This design was run with modified .lib files in place of the original ASAP7 PDK's. Gate delays, capacitances and power were changed (see the excerpt below), so these are not the results of the original ASAP7. The PDK's .lef, .gds and wire RC files are unchanged.

--- src/rtl/mul_arbiter.sv ---
// Round-robin arbiter/sequencer sharing one 16x16 iterative multiplier between two requesters.
// Optional signed-operand support is compiled in with `define MUL_SIGNED_EN.
module mul_arbiter #(
    parameter int unsigned TIMEOUT = 16
) (
    input  logic             clk,
    input  logic             reset,
    input  logic [1:0]       req_valid,
    output logic [1:0]       req_ready,
    input  logic [1:0][15:0] req_a,
    input  logic [1:0][15:0] req_b,
    input  logic [1:0]       req_signed,
    output logic [1:0]       rsp_valid,
    input  logic [1:0]       rsp_ready,
    output logic [31:0]      rsp_product,
    output logic             rsp_timeout,
    output logic             busy,
    output logic [15:0]      mul_a,
    output logic [15:0]      mul_b,
    output logic             mul_start,
    input  logic             mul_done,
    input  logic [31:0]      mul_product
);

    localparam int unsigned  CNT_W    = 8;
    localparam logic [CNT_W-1:0] CNT_LAST = CNT_W'(TIMEOUT - 1);

    localparam logic [1:0] S_IDLE = 2'd0;
    localparam logic [1:0] S_BUSY = 2'd1;
    localparam logic [1:0] S_RESP = 2'd2;

    logic [1:0]       r_state;
    logic [1:0]       w_next_state;
    logic             r_prio;
    logic             r_owner;
    logic             r_timeout;
    logic [CNT_W-1:0] r_cnt;
    logic [15:0]      r_a;
    logic [15:0]      r_b;
    logic [31:0]      r_product;

    logic             w_grant;
    logic             w_accept;
    logic             w_done;
    logic             w_expire;
    logic [15:0]      w_a;
    logic [15:0]      w_b;
    logic [31:0]      w_product;

    // Tie goes to the priority pointer; otherwise the lone valid requester wins.
    assign w_grant = (req_valid == 2'b11) ? r_prio : req_valid[1];

`ifdef MUL_SIGNED_EN
    logic [15:0] w_ra;
    logic [15:0] w_rb;
    logic        w_sgn;
    logic        r_neg;

    // Operands go to the unsigned multiplier as magnitudes; sign is reapplied on capture.
    always_comb begin
        w_ra      = req_a[w_grant];
        w_rb      = req_b[w_grant];
        w_sgn     = req_signed[w_grant];
        w_a       = (w_sgn && w_ra[15]) ? (~w_ra + 16'd1) : w_ra;
        w_b       = (w_sgn && w_rb[15]) ? (~w_rb + 16'd1) : w_rb;
        w_product = r_neg ? (~mul_product + 32'd1) : mul_product;
    end

    always_ff @(posedge clk) begin
        if (reset) begin
            r_neg <= 1'b0;
        end else if (w_accept) begin
            r_neg <= w_sgn & (w_ra[15] ^ w_rb[15]);
        end
    end
`else
    logic w_unused;

    assign w_unused  = ^req_signed;
    assign w_a       = req_a[w_grant];
    assign w_b       = req_b[w_grant];
    assign w_product = mul_product;
`endif

    // Next-state and handshake strobes.
    always_comb begin
        w_next_state = r_state;
        req_ready    = 2'b00;
        w_accept     = 1'b0;
        w_done       = 1'b0;
        w_expire     = 1'b0;
        case (r_state)
            S_IDLE: begin
                if (req_valid != 2'b00) begin
                    req_ready[w_grant] = 1'b1;
                    w_accept           = 1'b1;
                    w_next_state       = S_BUSY;
                end
            end
            S_BUSY: begin
                if (mul_done) begin
                    w_done       = 1'b1;
                    w_next_state = S_RESP;
                end else if (r_cnt == CNT_LAST) begin
                    w_expire     = 1'b1;
                    w_next_state = S_RESP;
                end
            end
            S_RESP: begin
                if (rsp_ready[r_owner]) begin
                    w_next_state = S_IDLE;
                end
            end
            default: w_next_state = S_IDLE;
        endcase
    end

    always_ff @(posedge clk) begin
        if (reset) begin
            r_state   <= S_IDLE;
            r_prio    <= 1'b0;
            r_owner   <= 1'b0;
            r_timeout <= 1'b0;
            r_cnt     <= '0;
            r_a       <= '0;
            r_b       <= '0;
            r_product <= '0;
        end else begin
            r_state <= w_next_state;
            if (w_accept) begin
                r_a     <= w_a;
                r_b     <= w_b;
                r_owner <= w_grant;
                r_prio  <= ~w_grant;
                r_cnt   <= '0;
            end else if (r_state == S_BUSY) begin
                r_cnt <= r_cnt + CNT_W'(1);
            end
            if (w_done) begin
                r_product <= w_product;
                r_timeout <= 1'b0;
            end else if (w_expire) begin
                r_product <= '0;
                r_timeout <= 1'b1;
            end
        end
    end

    assign busy        = (r_state != S_IDLE);
    assign mul_start   = (r_state == S_BUSY);
    assign mul_a       = r_a;
    assign mul_b       = r_b;
    assign rsp_valid   = (r_state == S_RESP) ? (r_owner ? 2'b10 : 2'b01) : 2'b00;
    assign rsp_product = r_product;
    assign rsp_timeout = r_timeout;

endmodule
--- config.mk ---
export PLATFORM = asap7
export DESIGN_NAME = mul_arbiter
export DESIGN_NICKNAME = d
export VERILOG_FILES = /design/src/rtl/mul_arbiter.sv
export SDC_FILE = /design/constraint.sdc
export NUM_CORES = 1
export LEC_CHECK = 0
export ABC_CLOCK_PERIOD_IN_PS = 235
export BUFFER_PORTS_ARGS = -buffer_cell BUFx4_ASAP7_75t_R
export CORE_ASPECT_RATIO = 0.75
export CORE_MARGIN = 1.2
export CORE_UTILIZATION = 45
export CORNER = TC
export DETAILED_ROUTE_END_ITERATION = 8
export PLACE_DENSITY = 0.77
export SYNTH_ARGS = -nofsm -noshare
export SYNTH_HDL_FRONTEND = slang
export SYNTH_SLANG_ARGS = --single-unit
export TC_NLDM_LIB_FILES = /design/modified/asap7sc7p5t_AO_RVT_TT_nldm_211120.lib /design/modified/asap7sc7p5t_INVBUF_RVT_TT_nldm_220122.lib /design/modified/asap7sc7p5t_OA_RVT_TT_nldm_211120.lib /design/modified/asap7sc7p5t_SIMPLE_RVT_TT_nldm_211120.lib /design/modified/asap7sc7p5t_SEQ_RVT_TT_nldm_220123.lib
--- constraint.sdc ---
# times in ps, capacitances in fF
create_clock -name clk -period 235 [get_ports clk]
set_input_delay 35.25 -clock clk [delete_from_list [all_inputs] [get_ports clk]]
set_output_delay 35.25 -clock clk [all_outputs]
set_load 10 [all_outputs]
--- asap7_excerpts/config.mk ---
# From asap7/config.mk (excerpt)
# The design's config.mk overrides what is set with ?=.
export DONT_USE_CELLS          = *x1p*_ASAP7* *xp*_ASAP7*
export DONT_USE_CELLS          += SDF* ICG*
export IO_PLACER_H             ?= M4
export IO_PLACER_V             ?= M5
export PLACE_DENSITY ?= 0.60
export MIN_ROUTING_LAYER       ?= M2
export MIN_CLK_ROUTING_LAYER   ?= M4
export MAX_ROUTING_LAYER       ?= M7
--- asap7_excerpts/tech.lef ---
# From asap7/lef/asap7_tech_1x_201209.lef (excerpt)
LAYER M2
  TYPE ROUTING ;
  DIRECTION HORIZONTAL ;
  WIDTH 0.018 ;
  PITCH 0.045 0.036 ;
END M2
LAYER M3
  TYPE ROUTING ;
  DIRECTION VERTICAL ;
  PITCH 0.036 ;
  WIDTH 0.018 ;
END M3
LAYER M4
  TYPE ROUTING ;
  DIRECTION HORIZONTAL ;
  PITCH 0.048 ;
  WIDTH 0.024 ;
END M4
LAYER M5
  TYPE ROUTING ;
  DIRECTION VERTICAL ;
  PITCH 0.048 ;
  WIDTH 0.024 ;
END M5
LAYER M6
  TYPE ROUTING ;
  DIRECTION HORIZONTAL ;
  PITCH 0.064 ;
  WIDTH 0.032 ;
END M6
LAYER M7
  TYPE ROUTING ;
  DIRECTION VERTICAL ;
  PITCH 0.064 ;
  WIDTH 0.032 ;
  TYPE ROUTING ;
  DIRECTION VERTICAL ;
END M7
# From asap7/lef/asap7sc7p5t_28_R_1x_220121a.lef (excerpt)
SITE asap7sc7p5t
  CLASS CORE ;
  SIZE 0.054 BY 0.270 ;
END asap7sc7p5t
--- asap7_excerpts/setRC.tcl ---
# From asap7/setRC.tcl (excerpt)
# Resistance in kohm and capacitance in fF, per um of wire. Final timing uses extracted values instead.
set_layer_rc -layer M2 -resistance 4.62311E-02 -capacitance 1.84542E-01
set_layer_rc -layer M3 -resistance 3.63251E-02 -capacitance 1.53955E-01
set_layer_rc -layer M4 -resistance 2.03083E-02 -capacitance 1.89434E-01
set_layer_rc -layer M5 -resistance 1.93005E-02 -capacitance 1.71593E-01
set_layer_rc -layer M6 -resistance 1.18619E-02 -capacitance 1.76146E-01
set_layer_rc -layer M7 -resistance 1.25311E-02 -capacitance 1.47030E-01
set_wire_rc -signal -resistance 3.23151E-02 -capacitance 1.73323E-01
set_wire_rc -clock -resistance 5.13971E-02 -capacitance 1.44549E-01
--- asap7_excerpts/modified/cells.lib ---
/* Modified .lib (not the original ASAP7 values) */
/* An excerpt, not the whole library; the values are the modified ones that the flow read. It holds,
   for a selection of cell families, the type with the most instances after synthesis of the first
   run. Some cells of the worst setup path after synthesis of the first run are included. Delay
   tables are given for some arcs of that path, cut to the rows and columns near its slews and
   loads. Where several tables fit an arc's edges, the slowest sets its delay; tables that set no
   delay on this path are left out. Further tables are examples, with their first few index points
   only. Units and nominal conditions, the same in each file, are given once. Other cells,
   attributes and tables are omitted. */
/* /design/modified/asap7sc7p5t_AO_RVT_TT_nldm_211120.lib (modified) */
library (asap7sc7p5t_AO_RVT_TT_nldm_211120) {
  delay_model : table_lookup;
  capacitive_load_unit (1,ff);
  leakage_power_unit : "1pW";
  time_unit : "1ps";
  voltage_unit : "1V";
  nom_voltage : 0.7;
  lu_table_template (delay_template_7x7_x1) {
    variable_1 : input_net_transition;
    variable_2 : total_output_net_capacitance;
  }
  power_lut_template (power_template_7x7_x1) {
    variable_1 : input_transition_time;
    variable_2 : total_output_net_capacitance;
  }
  cell (AO222x2_ASAP7_75t_R) {
    area : 0.17496;
    pin (Y) {
      direction : output;
      function : "(A1 * A2) + (B1 * B2) + (C1 * C2)";
      max_capacitance : 92.16;
      timing () {
        related_pin : "C1";
        timing_sense : positive_unate;
        timing_type : combinational;
        when : "(A1 * !A2 * B1 * !B2 * C2)";
        cell_fall (delay_template_7x7_x1) {
          index_1 ("5, 10, 20");
          index_2 ("1.44, 2.88");
          values ( \
            "49.3442, 54.8137", \
            "50.705, 56.1685", \
            "53.8154, 59.2818" \
          );
        }
      }
    }
    pin (A1) {
      direction : input;
      capacitance : 0.471245;
    }
    pin (A2) {
      direction : input;
      capacitance : 0.442613;
    }
    pin (B1) {
      direction : input;
      capacitance : 0.468182;
    }
    pin (B2) {
      direction : input;
      capacitance : 0.42918;
    }
    pin (C1) {
      direction : input;
      capacitance : 0.506664;
    }
    pin (C2) {
      direction : input;
      capacitance : 0.469377;
    }
  }
  cell (AOI21x1_ASAP7_75t_R) {
    area : 0.11664;
    leakage_power () {
      value : 83.7929;
    }
    pin (Y) {
      direction : output;
      function : "(!A1 * !B) + (!A2 * !B)";
      max_capacitance : 23.04;
      internal_power () {
        related_pin : "B";
        when : "(!A1 * !A2)";
        rise_power (power_template_7x7_x1) {
          index_1 ("5, 10, 20");
          index_2 ("0.36, 0.72, 1.44");
          values ( \
            "0.276486, 0.280788, 0.286038", \
            "0.270224, 0.275575, 0.280416", \
            "0.269939, 0.269872, 0.271552" \
          );
        }
      }
    }
    pin (A1) {
      direction : input;
      capacitance : 0.956767;
    }
    pin (A2) {
      direction : input;
      capacitance : 0.828429;
    }
    pin (B) {
      direction : input;
      capacitance : 0.975558;
    }
  }
}
/* /design/modified/asap7sc7p5t_INVBUF_RVT_TT_nldm_220122.lib (modified) */
library (asap7sc7p5t_INVBUF_RVT_TT_nldm_211120) {
  lu_table_template (delay_template_7x7_x1) {
    variable_1 : input_net_transition;
    variable_2 : total_output_net_capacitance;
  }
  cell (BUFx12f_ASAP7_75t_R) {
    area : 0.26244;
    pin (Y) {
      direction : output;
      function : "A";
      max_capacitance : 368.64;
      timing () {
        related_pin : "A";
        timing_sense : positive_unate;
        timing_type : combinational;
        cell_fall (delay_template_7x7_x1) {
          index_1 ("20, 40, 80");
          index_2 ("5.76, 11.52");
          values ( \
            "18.5953, 20.6234", \
            "23.7264, 25.8214", \
            "30.752, 33.0181" \
          );
        }
      }
    }
    pin (A) {
      direction : input;
      capacitance : 1.75716;
    }
  }
  cell (BUFx2_ASAP7_75t_R) {
    area : 0.0729;
    leakage_power () {
      value : 84.5841;
    }
    pin (Y) {
      direction : output;
      function : "A";
      max_capacitance : 92.16;
    }
    pin (A) {
      direction : input;
      capacitance : 0.400709;
    }
  }
  cell (INVx1_ASAP7_75t_R) {
    area : 0.04374;
    leakage_power () {
      value : 37.8575;
    }
    pin (Y) {
      direction : output;
      function : "!A";
      max_capacitance : 46.08;
      timing () {
        related_pin : "A";
        timing_sense : negative_unate;
        timing_type : combinational;
        cell_rise (delay_template_7x7_x1) {
          index_1 ("5, 10, 20");
          index_2 ("0.72, 1.44, 2.88");
          values ( \
            "4.69686, 6.69205, 10.5913", \
            "5.91556, 7.89881, 11.7728", \
            "7.88338, 10.3826, 14.3919" \
          );
        }
      }
    }
    pin (A) {
      direction : input;
      capacitance : 0.644725;
    }
  }
}
/* /design/modified/asap7sc7p5t_OA_RVT_TT_nldm_211120.lib (modified) */
library (asap7sc7p5t_OA_RVT_TT_nldm_211120) {
  lu_table_template (delay_template_7x7_x1) {
    variable_1 : input_net_transition;
    variable_2 : total_output_net_capacitance;
  }
  power_lut_template (power_template_7x7_x1) {
    variable_1 : input_transition_time;
    variable_2 : total_output_net_capacitance;
  }
  cell (OA21x2_ASAP7_75t_R) {
    area : 0.10206;
    leakage_power () {
      value : 181.378;
    }
    pin (Y) {
      direction : output;
      function : "(A1 * B) + (A2 * B)";
      max_capacitance : 92.16;
      timing () {
        related_pin : "A1";
        timing_sense : positive_unate;
        timing_type : combinational;
        cell_rise (delay_template_7x7_x1) {
          index_1 ("5, 10, 20");
          index_2 ("1.44, 2.88");
          values ( \
            "16.1969, 19.0288", \
            "17.3647, 20.1947", \
            "19.9067, 22.6937" \
          );
        }
      }
      internal_power () {
        related_pin : "B";
        when : "(!A1 * A2)";
        rise_power (power_template_7x7_x1) {
          index_1 ("5, 10");
          index_2 ("1.44, 2.88, 5.76");
          values ( \
            "0.19566, 0.205116, 0.214709", \
            "0.191489, 0.200659, 0.210498" \
          );
        }
      }
    }
    pin (A1) {
      direction : input;
      capacitance : 0.587965;
    }
    pin (A2) {
      direction : input;
      capacitance : 0.619984;
    }
    pin (B) {
      direction : input;
      capacitance : 0.607013;
    }
  }
}
/* /design/modified/asap7sc7p5t_SIMPLE_RVT_TT_nldm_211120.lib (modified) */
library (asap7sc7p5t_SIMPLE_RVT_TT_nldm_211120) {
  lu_table_template (delay_template_7x7_x1) {
    variable_1 : input_net_transition;
    variable_2 : total_output_net_capacitance;
  }
  cell (AND2x4_ASAP7_75t_R) {
    area : 0.1458;
    pin (Y) {
      direction : output;
      function : "(A * B)";
      max_capacitance : 184.32;
      timing () {
        related_pin : "B";
        timing_sense : positive_unate;
        timing_type : combinational;
        cell_fall (delay_template_7x7_x1) {
          index_1 ("40, 80");
          index_2 ("2.88, 5.76");
          values ( \
            "32.3036, 35.6755", \
            "41.8069, 45.4831" \
          );
        }
      }
    }
    pin (A) {
      direction : input;
      capacitance : 1.14556;
    }
    pin (B) {
      direction : input;
      capacitance : 1.10479;
    }
  }
  cell (AND3x1_ASAP7_75t_R) {
    area : 0.08748;
    leakage_power () {
      value : 99.7524;
    }
    pin (Y) {
      direction : output;
      function : "(A * B * C)";
      max_capacitance : 46.08;
    }
    pin (A) {
      direction : input;
      capacitance : 0.660526;
    }
    pin (B) {
      direction : input;
      capacitance : 0.619377;
    }
    pin (C) {
      direction : input;
      capacitance : 0.618565;
    }
  }
  cell (NAND2x1_ASAP7_75t_R) {
    area : 0.08748;
    leakage_power () {
      value : 53.8289;
    }
    pin (Y) {
      direction : output;
      function : "(!A) + (!B)";
      max_capacitance : 46.08;
    }
    pin (A) {
      direction : input;
      capacitance : 0.92087;
    }
    pin (B) {
      direction : input;
      capacitance : 0.921008;
    }
  }
  cell (NAND2x2_ASAP7_75t_R) {
    area : 0.1458;
    pin (Y) {
      direction : output;
      function : "(!A) + (!B)";
      max_capacitance : 92.16;
      timing () {
        related_pin : "A";
        timing_sense : negative_unate;
        timing_type : combinational;
        cell_rise (delay_template_7x7_x1) {
          index_1 ("5, 10, 20");
          index_2 ("11.52, 23.04");
          values ( \
            "36.9873, 64.6858", \
            "39.1722, 66.8855", \
            "43.6175, 71.3812" \
          );
        }
      }
    }
    pin (A) {
      direction : input;
      capacitance : 1.78751;
    }
    pin (B) {
      direction : input;
      capacitance : 1.89675;
    }
  }
  cell (NOR2x1_ASAP7_75t_R) {
    area : 0.08748;
    leakage_power () {
      value : 106.682;
    }
    pin (Y) {
      direction : output;
      function : "(!A * !B)";
      max_capacitance : 46.08;
    }
    pin (A) {
      direction : input;
      capacitance : 0.961306;
    }
    pin (B) {
      direction : input;
      capacitance : 0.976493;
    }
  }
  cell (NOR3x2_ASAP7_75t_R) {
    area : 0.2916;
    pin (Y) {
      direction : output;
      function : "(!A * !B * !C)";
      max_capacitance : 92.16;
      timing () {
        related_pin : "B";
        timing_sense : negative_unate;
        timing_type : combinational;
        cell_fall (delay_template_7x7_x1) {
          index_1 ("20, 40, 80");
          index_2 ("11.52, 23.04");
          values ( \
            "37.3157, 58.9495", \
            "45.5772, 66.6674", \
            "60.4426, 83.5207" \
          );
        }
      }
    }
    pin (A) {
      direction : input;
      capacitance : 2.55634;
    }
    pin (B) {
      direction : input;
      capacitance : 2.49997;
    }
    pin (C) {
      direction : input;
      capacitance : 2.30619;
    }
  }
  cell (OR3x1_ASAP7_75t_R) {
    area : 0.08748;
    leakage_power () {
      value : 66.187;
    }
    pin (Y) {
      direction : output;
      function : "(A) + (B) + (C)";
      max_capacitance : 46.08;
      timing () {
        related_pin : "A";
        timing_sense : positive_unate;
        timing_type : combinational;
        cell_rise (delay_template_7x7_x1) {
          index_1 ("5, 10");
          index_2 ("0.72, 1.44");
          values ( \
            "10.9099, 13.4193", \
            "12.2839, 14.7886" \
          );
        }
      }
    }
    pin (A) {
      direction : input;
      capacitance : 0.443632;
    }
    pin (B) {
      direction : input;
      capacitance : 0.414797;
    }
    pin (C) {
      direction : input;
      capacitance : 0.415011;
    }
  }
  cell (XOR2x2_ASAP7_75t_R) {
    area : 0.16038;
    leakage_power () {
      value : 155.542;
    }
    pin (Y) {
      direction : output;
      function : "(A * !B) + (!A * B)";
      max_capacitance : 92.16;
      timing () {
        related_pin : "A";
        timing_sense : positive_unate;
        timing_type : combinational;
        when : "!B";
        cell_rise (delay_template_7x7_x1) {
          index_1 ("5, 10, 20");
          index_2 ("1.44, 2.88, 5.76");
          values ( \
            "18.8138, 22.0046, 27.473", \
            "19.7991, 22.9876, 28.4559", \
            "21.6259, 24.7996, 30.2488" \
          );
        }
      }
    }
    pin (A) {
      direction : input;
      capacitance : 0.884004;
    }
    pin (B) {
      direction : input;
      capacitance : 0.93315;
    }
  }
}
/* /design/modified/asap7sc7p5t_SEQ_RVT_TT_nldm_220123.lib (modified) */
library (asap7sc7p5t_SEQ_RVT_TT_nldm_220123) {
  lu_table_template (delay_template_7x7) {
    variable_1 : input_net_transition;
    variable_2 : total_output_net_capacitance;
  }
  power_lut_template (passive_power_template_7x1) {
    variable_1 : input_transition_time;
  }
  cell (DFFHQNx1_ASAP7_75t_R) {
    area : 0.2916;
    leakage_power () {
      value : 174.6;
    }
    pin (QN) {
      direction : output;
      function : "IQN";
      max_capacitance : 46.08;
      timing () {
        related_pin : "CLK";
        timing_sense : non_unate;
        timing_type : rising_edge;
        cell_fall (delay_template_7x7) {
          index_1 ("5, 10");
          index_2 ("1.44, 2.88");
          values ( \
            "59.236, 68.9655", \
            "61.2688, 70.9992" \
          );
        }
      }
    }
    pin (CLK) {
      direction : input;
      capacitance : 0.394031;
      internal_power () {
        when : "(!D * !QN)";
        fall_power (passive_power_template_7x1) {
          index_1 ("5, 10");
          values ( \
            "0.837802, 0.832791" \
          );
        }
      }
    }
    pin (D) {
      direction : input;
      capacitance : 0.463822;
    }
    ff (IQN,IQNN) {
      clocked_on : "CLK";
      next_state : "!D";
    }
  }
}
Results with the modified .lib:
-- Cells and area after synthesis of the first run, for the excerpt's cell types
- instances and area (cell type ; count ; area of all instances (µm²)):
    DFFHQNx1 ; 77 ; 22.453
    INVx1 ; 75 ; 3.280
    OA21x2 ; 65 ; 6.634
    AOI21x1 ; 64 ; 7.465
    BUFx2 ; 30 ; 2.187
    AO222x2 ; 10 ; 1.750
    AND3x1 ; 10 ; 0.875
    NAND2x1 ; 5 ; 0.437
    NOR2x1 ; 5 ; 0.437
    OR3x1 ; 3 ; 0.262
    XOR2x2 ; 2 ; 0.321
    AND2x4 ; 2 ; 0.292
    NAND2x2 ; 2 ; 0.292
    NOR3x2 ; 1 ; 0.292
    BUFx12f ; 1 ; 0.262
    types not in the excerpt (15) ; 84 ; 10.775
    total ; 436 ; 58.014

-- Cell delays on the worst setup path before layout of the first run
OpenSTA, ideal clock, no wires.
- kind: register -> register
- launch clock arrival: 0.0 ps
- arc by arc (cell type ; timing arc ; transitions ; input slew (ps) ; fanout ; load capacitance (fF) ; arc delay (ps) ; output arrival (ps)):
    DFFHQNx1 ; CLK -> QN ; rise -> fall ; 0.0 ; 1 ; 1.76 ; 59.3 ; 59.3
    BUFx12f ; A -> Y ; fall -> fall ; 31.8 ; 7 ; 6.48 ; 21.9 ; 81.2
    NAND2x2 ; A -> Y ; fall -> rise ; 8.4 ; 3 ; 12.89 ; 41.7 ; 123.0
    NOR3x2 ; B -> Y ; rise -> fall ; 76.8 ; 6 ; 13.23 ; 62.7 ; 185.6
    AND2x4 ; B -> Y ; fall -> fall ; 73.1 ; 8 ; 4.03 ; 41.6 ; 227.2
    AO222x2 ; C1 -> Y ; fall -> fall ; 15.0 ; 1 ; 0.46 ; 48.6 ; 275.8
- arrival time: 275.8 ps
- required time: 226.3 ps
- setup slack: -49.5 ps

Results with the modified .lib:
==> results of run 1 <==
[sequential cells by signal, summed over array words and instances, names as in the netlist]
| register | flops |
|---|---|
| mul_a | 16 |
| rsp_timeout | 1 |
| r_cnt | 8 |
| r_owner | 1 |
| rsp_product | 32 |
| r_state | 2 |
| mul_b | 16 |
| r_prio | 1 |
[final cells by class]
| class | instances | area, µm² | share of cell area (%) |
|---|---|---|---|
| Clock buffer | 12 | 1.63 | 2.01 |
| Timing Repair Buffer | 215 | 22.1 | 27.2 |
| Multi-Input combinational cell | 248 | 29.4 | 36.2 |
| Tap cell | 70 | 2.04 | 2.51 |
| Sequential cell | 77 | 22.5 | 27.7 |
| Clock inverter | 4 | 0.277 | 0.341 |
| Inverter | 75 | 3.32 | 4.09 |
[critical path: stages (launching register included)]
cell	delay (ps)
DFFHQNx1	62
BUFx3	25
OA211x2	29
OA21x2	15
BUFx6f	19
[cells in the final DEF, fill, tap and decap left out, drive strengths merged, types with 3 or more instances in the layout]
master and n:
AOI21 64, AND2 10, AO21 25, BUF 227
OR3 3, NOR2 5, AND3 10, INV 79
AOI211 32, OA21 65, NAND2 7, AND4 3
DFFHQN 77, AO222 10
[where the power goes]
group          internal (mW)  switching [mW]  leakage [nW]  total, mW
clock network          0.229           0.121          1.55      0.351
registers              0.628         0.00894          13.1      0.637
logic                  0.269           0.233          41.6      0.501
[kinds of logic after synthesis]
family	Yosys count	synth area share [%]
AND/OR/NAND/NOR	41	7.11
AO/OA/AOI/OAI	203	42.4
flip-flops	77	38.7
buffers and inverters	112	10.9
XOR/XNOR	3	0.829
[timing repair]
item / 4_1_cts / 5_1_grt
setup buffers: 7 / 7
endpoints found under the setup margin: 25 / 33
resized for setup: 11 / 9
cloned: 0 / 1
pin swaps: 5 / 6
[final timing paths]
kind              slack, ps        endpoint  cells past startpoint
setup reg to reg         -2        mul_a[6]                      6
hold / removal           12  rsp_product[7]                      3
setup / recovery         -4    req_ready[0]                      4
hold reg to reg          67     rsp_timeout                      2
[metal layers]
layer	wire length, µm	share of wire [%]
M2	557	38
M3	646	44
M4	113	7.8
M5	135	9.3
M6	0	0
M7	0	0
[through the flow]
| stage | power, mW | setup TNS, ps |
|---|---|---|
| 4_1_cts | 1.48 | -15.0 |
| 3_5_place_dp | 1.14 | 0 |
| 2_1_floorplan | 0.959 | -490 |
| 5_1_grt | 1.52 | -108 |
| 3_3_place_gp | 1.13 | 0 |
| 6_report | 1.49 | -19.5 |
==> summary.txt, run 1 <==
Global routing
  • First-pass GRT wire length: 2.29 mm
  • GRT M4 Usage: between 3 and 4%
  • M2 Usage GRT: between 10% and 20%
  • Tot GR Track Use: a little under a tenth
  • GRT M3 Usage: between 10% and 20%
  • Vias in the first global route: 4687
  • Global route hottest layer: M2
  • Total gr overflow: 0
  • Largest net degree at the start of global routing: 34

Detailed routing
  • Antenna violation net count after detailed routing: 0
  • Remaining DRCs: 0
  • Initial drt markers: 103
  • DRT Wirelength: approximately 1.5 mm
  • Total iterations of the first detailed-routing run: 4
  • Vias/cell: 6.85
  • Routed len/inst: around 2.1 µm
  • Via count: about 4800

Flow run
  • Max Cap Violations: 0

Clock network
  • Clock Latency Late Sink: a little over 50 ps
  • CTS H-Tree Depth: 3
  • CTS Hold Buffers Added: 0
  • Maximum clock path buffer count: 2
  • CTS clk-pin slew, worst paths: about 20 ps
  • Root buf cell: BUFx4
  • CTS Buf Count: 9
  • Num Clock Sinks: 77
  • CTS tree: built

Layout
  • Area Growth Syn to Fin: 40.0%
  • Finished Cell Area: between 80 and 90 µm²
  • Ant. Diodes: 0
  • Share of cells above drive strength 1: between 50% and 60%
  • Final net count: about 730
  • FILL cells: 654
  • Final Util: between 60% and 70%
  • Final Non-Filler Cells: 701

Die
  • Core ar.: approximately 120 µm²
  • Die Span Y: about 12 µm
  • Die Wd: about 16 µm
  • Initial core utilization: between 40 and 50%
  • Rows: 35
  • Io pins: 176
  • Die ar.: about 190 µm²

Timing
  • Endpoints failing hold: 0
  • Final setup fails: 7
  • Final WS setup: -3.70 ps
  • RSZ-0062 raised after global routing: true
  • Worst-Margin Slew: 101 ps
  • F_max: roughly 4200 MHz
  • Final period util: 102%
  • Crit path time final: 239 ps
  • Final Slew Violations: 0
  • Clk_skew: around 2.8 ps
  • Final hold slack: about 12 ps
  • Rel. slew slack: 68.5%

Placement
  • Post-DP HPWL: around 1.1 mm
  • DP Area: about 77 µm²
  • Dpl cells: between 600 and 700
  • Setup WS pre-CTS: 5.47 ps
  • Port Buffers: around 170
  • Gpl congestion: roughly 0.56

Synth
  • Top_reg_cell synth: DFFHQNx1
  • Synth Cell Area: approximately 58 µm²
  • Top post-synthesis cells by area: DFFHQNx1, AOI21x1, OA21x2
  • Async set-reset flop share out of synthesis: 0%
  • Synth warnings: 1
  • Synth cell types: 30
  • Top post-synthesis cells by count: DFFHQNx1, INVx1, OA21x2
  • Register area share after synthesis: between 30% and 40%
  • Synth top area share: 38.7%
  • Mapped Cells: between 400 and 500
  • Count leader, synth: DFFHQNx1
  • Synth area leader: DFFHQNx1
  • Average size of a mapped cell: 0.133 µm²
  • Synth Net Count: roughly 540
  • Yosys reg bits: 77

Setup path
  • Reg2Reg Launch Point: r_state[0]
  • Crit path DAT: between 200 and 250 ps
  • CP Class: flip-flop to output pin
  • WP data required: about 200 ps
  • Worst setup EP type: output pin
  • Setup crit start kind: flip-flop
  • CP startpoint: r_state[0]
  • Crit-path max FO: 5

Power and ir drop
  • Leakage power: ~56 nW
  • Peak VDD IR: about 7.4 mV
  • Power Density: around 18000 mW/mm²

Worst hold path
  • Hold Path Origin: mul_product[7]
  • Hold Path Class: input port to flip-flop

Outcome
  • Outcome: complete, but fails checks
  • Failing checks: setup timing
No activity file was read; power rests on OpenSTA's default activity.
==> run 2, diff against run 1 <==
- ABC_CLOCK_PERIOD_IN_PS: 235 -> 190
- BUFFER_PORTS_ARGS: -buffer_cell BUFx4_ASAP7_75t_R -> -buffer_cell BUFx2_ASAP7_75t_R
- clock period: 235 -> 190 ps (I/O delays scaled with it)
Results with the modified .lib:
==> run 2 against run 1 <==
The run still ends with setup timing unresolved. Via count increased by 5.9%. Setup slack lost 50 ps. Routed wire length increased by 8.9%. Largest power group unchanged.
==> summary.txt, run 2 (synthesis results as in run 1) <==
Outcome
  • Outcome: complete, but fails checks
  • Failing checks: setup timing

Placement
  • Post-DP HPWL: 1.13 mm (+0.57%)
  • Setup WS pre-CTS: -37.1 ps (-42.6 ps)
  • Gpl congestion: 0.558 (-0.36%)
  • Port Buffers: 173 (unchanged)
  • Dpl cells: 692 (+3.1%)

Setup path
  • Reg2Reg Launch Point: r_state[1]
  • CP Class: flip-flop to output pin
  • Crit path max-delay family: flip-flops
  • Worst path cell trace: BUFx3, OA211x2, OA21x2, BUFx6f, BUFx12f
  • Setup crit start kind: flip-flop
  • Crit-path max FO: 2 (-3)
  • WP data required: 162 ps (-38 ps)
  • Reg2Reg Setup Slack: -49 ps (-47 ps)
  • CP Buf/Inv Count: 3 (+1)
  • Slowest CP cell: DFFHQNx1
  • R2R Path End: rsp_product[25]
  • Crit path DAT: 215 ps (+12 ps)
  • R2R cell count: 8 (+2)
  • CP max stage delay: 64 ps (+2 ps)
  • Worst setup EP type: output pin

Layout
  • Most common cell after layout, fill and taps aside: BUFx2
  • Area Growth Syn to Fin: 46.1%
  • Final net count: 785 (+7.4%)
  • FILL cells: 572 (-13%)
  • Share of cells above drive strength 1: 56.9% (+4.6 points)
  • Commonest non-fill, non-tap cells in the layout: BUFx2, DFFHQNx1, INVx1, BUFx3, OA21x2
  • Ant. Diodes: 0 (unchanged)
  • Final Non-Filler Cells: 755 (+7.7%)
  • Max reg flops: 32 (unchanged)

Global routing
  • Vias in the first global route: 4968 (+6.0%)
  • First-pass GRT wire length: 2.39 mm (+4.6%)
  • Largest net degree at the start of global routing: 34 (unchanged)
  • Tot GR Track Use: 9.72% (+0.48 points)
  • Total gr overflow: 0 (unchanged)

Timing
  • Final period util: 128%
  • Rel. slew slack: 68.2% (-0.31 points)
  • Crit path time final: 244 ps
  • Endpoints failing hold: 0 (unchanged)
  • Final setup fails: 83 (+76)
  • Final Slew Violations: 0 (unchanged)
  • F_max: around 4100 MHz
  • RSZ-0062 raised after global routing: true
  • Final WS setup: -53.7 ps (-50.0 ps)
  • Worst-Margin Slew: 102 ps (+0.985 ps)
  • Clk_skew: 3.44 ps (+0.660 ps)

Clock network
  • CTS H-Tree Depth: 3 (unchanged)
  • CTS clk-pin slew, worst paths: 20 ps (about the same)
  • CTS tree: built
  • Clock Latency Late Sink: 52 ps (about the same)
  • Num Clock Sinks: 77 (unchanged)
  • Maximum clock path buffer count: 2 (unchanged)
  • CTS Buf Count: 9 (unchanged)
  • Root buf cell: BUFx4

Detailed routing
  • Initial drt markers: 90 (-13%)
  • Routed len/inst: 2.09 µm (+1.1%)
  • WL M2: 565 µm (+1.4%)
  • M3 wire length: 734 µm (+14%)
  • Vias/cell: 6.73 (-1.7%)
  • Total iterations of the first detailed-routing run: 4 (unchanged)
  • Via count: 5082 (+5.9%)
  • Remaining DRCs: 0 (unchanged)
  • DRT Wirelength: 1.58 mm (+8.9%)
  • M4 Wirelength: 157 µm (+39%)
  • Antenna violation net count after detailed routing: 0 (unchanged)

Die
  • Die Wd: 15.5 µm (unchanged)
  • Io pins: 176 (unchanged)
  • Die Span Y: 12.2 µm (unchanged)
  • Die ar.: 190 µm² (unchanged)
  • Rows: 35 (unchanged)
  • Initial core utilization: 47.0% (unchanged)
  • Core ar.: 123 µm² (unchanged)

Worst hold path
  • Hold EP: rsp_product[6]
  • Hold Path Origin: mul_product[6]
  • Hold Path Class: input port to flip-flop
  • Hold depth: 3 (unchanged)

Power and ir drop
  • Peak VDD IR: 9.72 mV (+32%)
  • Leakage power: 59.6 nW (+6.0%)
  • Total power: 1.84 mW (+24%)
  • Power Density: 21700 mW/mm² (+18%)

Flow run
  • Max Cap Violations: 0 (unchanged)
[run 2: cell count changes in the layout (fill, tap and decap cells not counted), moves of 3 or more]
cell     previous run  this run
AND2x2              7         3
AND2x4              3         6
BUFx12f             1        13
BUFx2               1       161
BUFx3              35        66
BUFx4             177         9
BUFx6f             11        30
INVx4               0         3
NOR2x1              5         0
NOR2x2              0         5
[run 2: area by class of cell]
type	count	area (µm²)	share of cell area [%]
flip-flops and latches	77	22.5	26.5
multi-input cells	247	29.9	35.3
clock buffers	11	1.31	1.55
repair buffers	270	25.3	29.9
clock inverters	5	0.350	0.413
well taps	70	2.04	2.41
inverters	75	3.38	3.99
[run 2: worst max-delay path by stage]
stage	startpoint	endpoint	cells past startpoint
3_5_place_dp	r_state[0]	rsp_product[16]	7
3_3_place_gp	r_state[0]	rsp_product[20]	7
6_report	r_state[0]	req_ready[0]	5
4_1_cts	r_state[0]	req_ready[0]	5
2_1_floorplan	r_state[1]	mul_a[11]	5
5_1_grt	r_state[1]	rsp_valid[1]	5
[run 2: per-layer routing]
layer / vias up / share of wire, % / track usage (%)
M1: 1986 / - / -
M2: 2628 / 36 / 20.0
M3: 340 / 46 / 18.8
M4: 120 / 9.9 / 4.43
M5: 4 / 7.4 / 4.19
M6: 4 / 0 / 0.0325
M7: - / 0.38 / 0.215
[run 2: tightest hold or removal path, cell delays in order]
cell and delay [ps]:
BUFx2 15, AOI21x1 13, AOI211x1 11
[run 2: report_power, final]
part	total [mW]	switching [mW]	internal (mW)	leakage [nW]
registers	0.788	0.0112	0.777	13.1
clock network	0.380	0.154	0.226	1.29
logic	0.674	0.305	0.369	45.2
total	1.84	0.471	1.37	59.6
[run 2: timing repair]
| item | 4_1_cts | 5_1_grt |
|---|---|---|
| endpoints found under the hold margin | 8 | 12 |
| hold buffers | 8 | 12 |
| resized for setup | 63 | 42 |
| endpoints found under the setup margin | 83 | 110 |
| cloned | 3 | 1 |
| pin swaps | 13 | 8 |
| setup buffers | 21 | 4 |
[run 2: per-stage QoR]
stage | util (%) | area (µm²) | TNS, ps | hold slack [ps]
after global placement | 60.9 | 75.2 | -1855 | 57.8
after CTS | 66.8 | 82.5 | -2642 | 0.167
after floorplan | - | 59.0 | -2577 | 41.0
after global routing | 68.6 | 84.8 | -3488 | 0.123
final | 68.6 | 84.8 | -3033 | 1.10
after detailed placement | 60.9 | 75.2 | -2156 | 58.7
==> run 3, diff against run 2 <==
- ABC_AREA: unset -> 1
Results with the modified .lib:
==> run 3 against run 2 <==
The run still ends with setup timing unresolved. Sequential cell count is the same. Maximum frequency grew 1.5%. Via count grew 4.3%.
==> summary.txt, run 3 <==
Setup path
  • CP endpoint: req_ready[0]
  • Reg2Reg Launch Point: r_state[0]
  • CP Class: flip-flop to output pin
  • Slowest CP cell: DFFHQNx1
  • WP data required: 162 ps (about the same)
  • Crit path max-delay family: flip-flops
  • Crit-path max FO: 4 (+2)
  • Worst path cell trace: BUFx3, NAND2x2, NOR2x2, INVx2, NOR2x2, BUFx6f
  • R2R Path End: r_cnt[3]
  • CP Buf/Inv Count: 3 (unchanged)
  • Setup crit start kind: flip-flop
  • Worst setup EP type: output pin
  • Reg2Reg Setup Slack: -46 ps (+3 ps)
  • CP max stage delay: 62 ps (-2 ps)
  • Crit path DAT: 212 ps (-4 ps)
  • R2R cell count: 9 (+1)
  • CP startpoint: r_state[0]
  • Critical path depth: 6 (+1)
  • Critical Path Most Common Cell: NOR2x2

Timing
  • Final setup fails: 82 (-1.2%)
  • Worst-Margin Slew: 112 ps (+9.71 ps)
  • Clk_skew: 2.71 ps (-0.726 ps)
  • Final period util: 126% (-1.9 points)
  • Rel. slew slack: 65.1% (-3.0 points)
  • F_max: 4160 MHz (+1.5%)
  • RSZ-0062 raised after global routing: true
  • Final WS setup: -50.2 ps (+3.52 ps)
  • Crit path time final: 240 ps (-3.52 ps)
  • Endpoints failing hold: 0 (unchanged)
  • Final Slew Violations: 0 (unchanged)
  • Final hold slack: 4.21 ps (+3.11 ps)

Placement
  • Setup WS pre-CTS: -38.8 ps (-1.62 ps)
  • Gpl congestion: 0.562 (+0.75%)
  • Post-DP HPWL: 1.11 mm (-1.8%)
  • Port Buffers: 173 (unchanged)

Global routing
  • Vias in the first global route: 5393 (+8.6%)
  • Tot GR Track Use: 9.48% (-0.24 points)
  • Total gr overflow: 0 (unchanged)
  • First-pass GRT wire length: 2.42 mm (+1.3%)
  • Largest net degree at the start of global routing: 25 (-26%)

Synth
  • Simple-gate share of the synthesized area: 26.3% (+19 points)
  • Synth cell types: 24 (-20%)
  • Yosys reg bits: 77 (unchanged)
  • Top post-synthesis cells by count: INVx1, DFFHQNx1, NAND2x1
  • Mapped Cells: 542 (+24%)
  • Async set-reset flop share out of synthesis: 0% (unchanged)
  • Synth top area share: 36.5% (-2.2 points)
  • Compound-gate portion of the synthesized area: 21.0% (-21 points)
  • Synth Net Count: 647 (+20%)
  • Post-synthesis xor/xnor area fraction: 0.260% (-0.57 points)
  • Count leader, synth: INVx1
  • Top_reg_cell synth: DFFHQNx1
  • Register area share after synthesis: 36.5% (-2.2 points)
  • Adder-cell area share of the yosys netlist: 0% (unchanged)
  • Synth Cell Area: 61.6 µm² (+6.1%)
  • Top post-synthesis cells by area: DFFHQNx1, OAI21x1, INVx1
  • Largest family of logic cells by synthesized area: simple AND/OR/NAND/NOR gates
  • Average size of a mapped cell: 0.114 µm² (-15%)
  • Synth area leader: DFFHQNx1
  • Synth warnings: 1 (unchanged)

Die
  • Io pins: 176 (unchanged)
  • Core ar.: 131 µm² (+5.8%)
  • Rows: 36 (+2.9%)
  • Die Wd: 15.9 µm (+2.6%)
  • Initial core utilization: 47.1% (+0.13 points)
  • Die ar.: 199 µm² (+5.0%)
  • Die Span Y: 12.5 µm (+2.4%)

Clock network
  • Root buf cell: BUFx4
  • Clock Latency Late Sink: 51 ps (about the same)
  • CTS tree: built
  • CTS Buf Count: 9 (unchanged)
  • Maximum clock path buffer count: 2 (unchanged)
  • CTS H-Tree Depth: 3 (unchanged)
  • CTS clk-pin slew, worst paths: 19 ps (about the same)
  • Num Clock Sinks: 77 (unchanged)

Layout
  • Share of cells above drive strength 1: 51.7% (-5.2 points)
  • FILL cells: 560 (-2.1%)
  • Area Growth Syn to Fin: 57.1%
  • Max reg flops: 32 (unchanged)
  • Commonest non-fill, non-tap cells in the layout: INVx1, BUFx2, BUFx3, DFFHQNx1, OAI21x1
  • Ant. Diodes: 0 (unchanged)
  • Final net count: 964 (+23%)
  • Most common cell after layout, fill and taps aside: INVx1

Flow run
  • Max Cap Violations: 0 (unchanged)

Detailed routing
  • Remaining DRCs: 0 (unchanged)
  • Via count: 5299 (+4.3%)
  • Total iterations of the first detailed-routing run: 4 (unchanged)
  • Max Used Layer: M5
  • Vias/cell: 5.66 (-16%)
  • DRT Wirelength: 1.58 mm (-0.19%)
  • M3 wire length: 776 µm (+5.7%)
  • WL M2: 533 µm (-5.7%)
  • M4 Wirelength: 145 µm (-7.6%)
  • Antenna violation net count after detailed routing: 0 (unchanged)
  • Initial drt markers: 83 (-7.8%)
  • Routed len/inst: 1.69 µm (-19%)

Power and ir drop
  • Power Density: 20800 mW/mm² (-4.3%)
  • Leakage power: 75.0 nW (+26%)
  • Peak VDD IR: 7.65 mV (-21%)

Outcome
  • Failing checks: setup timing
  • Outcome: complete, but fails checks

Worst hold path
  • Hold Path Class: input port to flip-flop
run 3: cell types whose count changed in the layout (fill, tap and decap cells not counted), moves of 27 or more:
cell	previous run	this run
INVx1	72	164
BUFx3	66	139
OAI21x1	2	71
OA21x2	65	1
AOI21x1	64	8
NAND2x2	2	41
NAND2x1	5	38
AOI211x1	32	0
NOR2x2	5	32
run 3: cell families after synthesis:
family,after synthesis
AND/OR/NAND/NOR,160
buffers and inverters,198
flip-flops,77
XOR/XNOR,1
AO/OA/AOI/OAI,106
run 3: worst register-to-register path, stage delays in order, from the launching register on:
cell and delay (ps):
DFFHQNx1 62, BUFx3 21, NAND2x2 18, NOR2x2 17
INVx2 10, BUFx3 15, BUFx6f 13, NAND2x2 21
INVx3 17, AND3x1 29
run 3: power breakdown:
group | internal, mW | leakage, nW | total, mW | switching [mW]
combinational | 0.384 | 60.1 | 0.718 | 0.334
sequential | 0.772 | 13.0 | 0.789 | 0.0167
clock | 0.361 | 1.82 | 0.505 | 0.143
total | 1.52 | 75.0 | 2.01 | 0.494
run 3: timing repair:
item	CTS	global route
endpoints found under the hold margin	24	0
cloned	6	0
pin swaps	36	18
resized for setup	106	46
hold buffers	28	0
setup buffers	48	31
setup endpoints to repair	129	137
run 3: how the worst min path moves through the flow:
stage / depth (start not counted) / end / start / slack [ps]
2_1_floorplan: 2 / mul_a[5] / req_a[5] / 27
3_3_place_gp: 3 / mul_a[5] / req_a[5] / 43
3_5_place_dp: 3 / mul_a[5] / req_a[5] / 42
4_1_cts: 5 / mul_b[14] / req_b[14] / 3
5_1_grt: 5 / mul_a[1] / req_a[1] / 2
6_report: 5 / mul_a[1] / req_a[1] / 4
run 3: layout make-up:
type	count	area, µm²	share of cell area (%)
inverters	170	7.58	7.84
clock buffers	15	2.14	2.22
flip-flops and latches	77	22.5	23.2
clock inverters	1	0.0583	0.0603
well taps	72	2.10	2.17
repair buffers	334	30.7	31.7
multi-input cells	267	31.7	32.8
run 3: routing by layer:
metal | up-vias | GRT usage [%]
M1 | 2224 | -
M2 | 2642 | 18.7
M3 | 307 | 19.8
M4 | 126 | 3.42
M5 | 0 | 4.43
M6 | 0 | 0
M7 | - | 0
run 3: metrics by stage:
| step | instances | TNS [ps] | area (µm²) | util, % | total power [mW] |
|---|---|---|---|---|---|
| after global placement | 811 | -2127 | 79.6 | 60.9 | 1.34 |
| after detailed placement | 811 | -2369 | 79.6 | 60.9 | 1.35 |
| after CTS | 909 | -2913 | 93.3 | 71.4 | 1.97 |
| after floorplan | 542 | -5225 | 62.0 | - | 1.18 |
| after global routing | 936 | -3918 | 96.7 | 74.0 | 2.05 |
| final | 936 | -3157 | 96.7 | 74.0 | 2.01 |
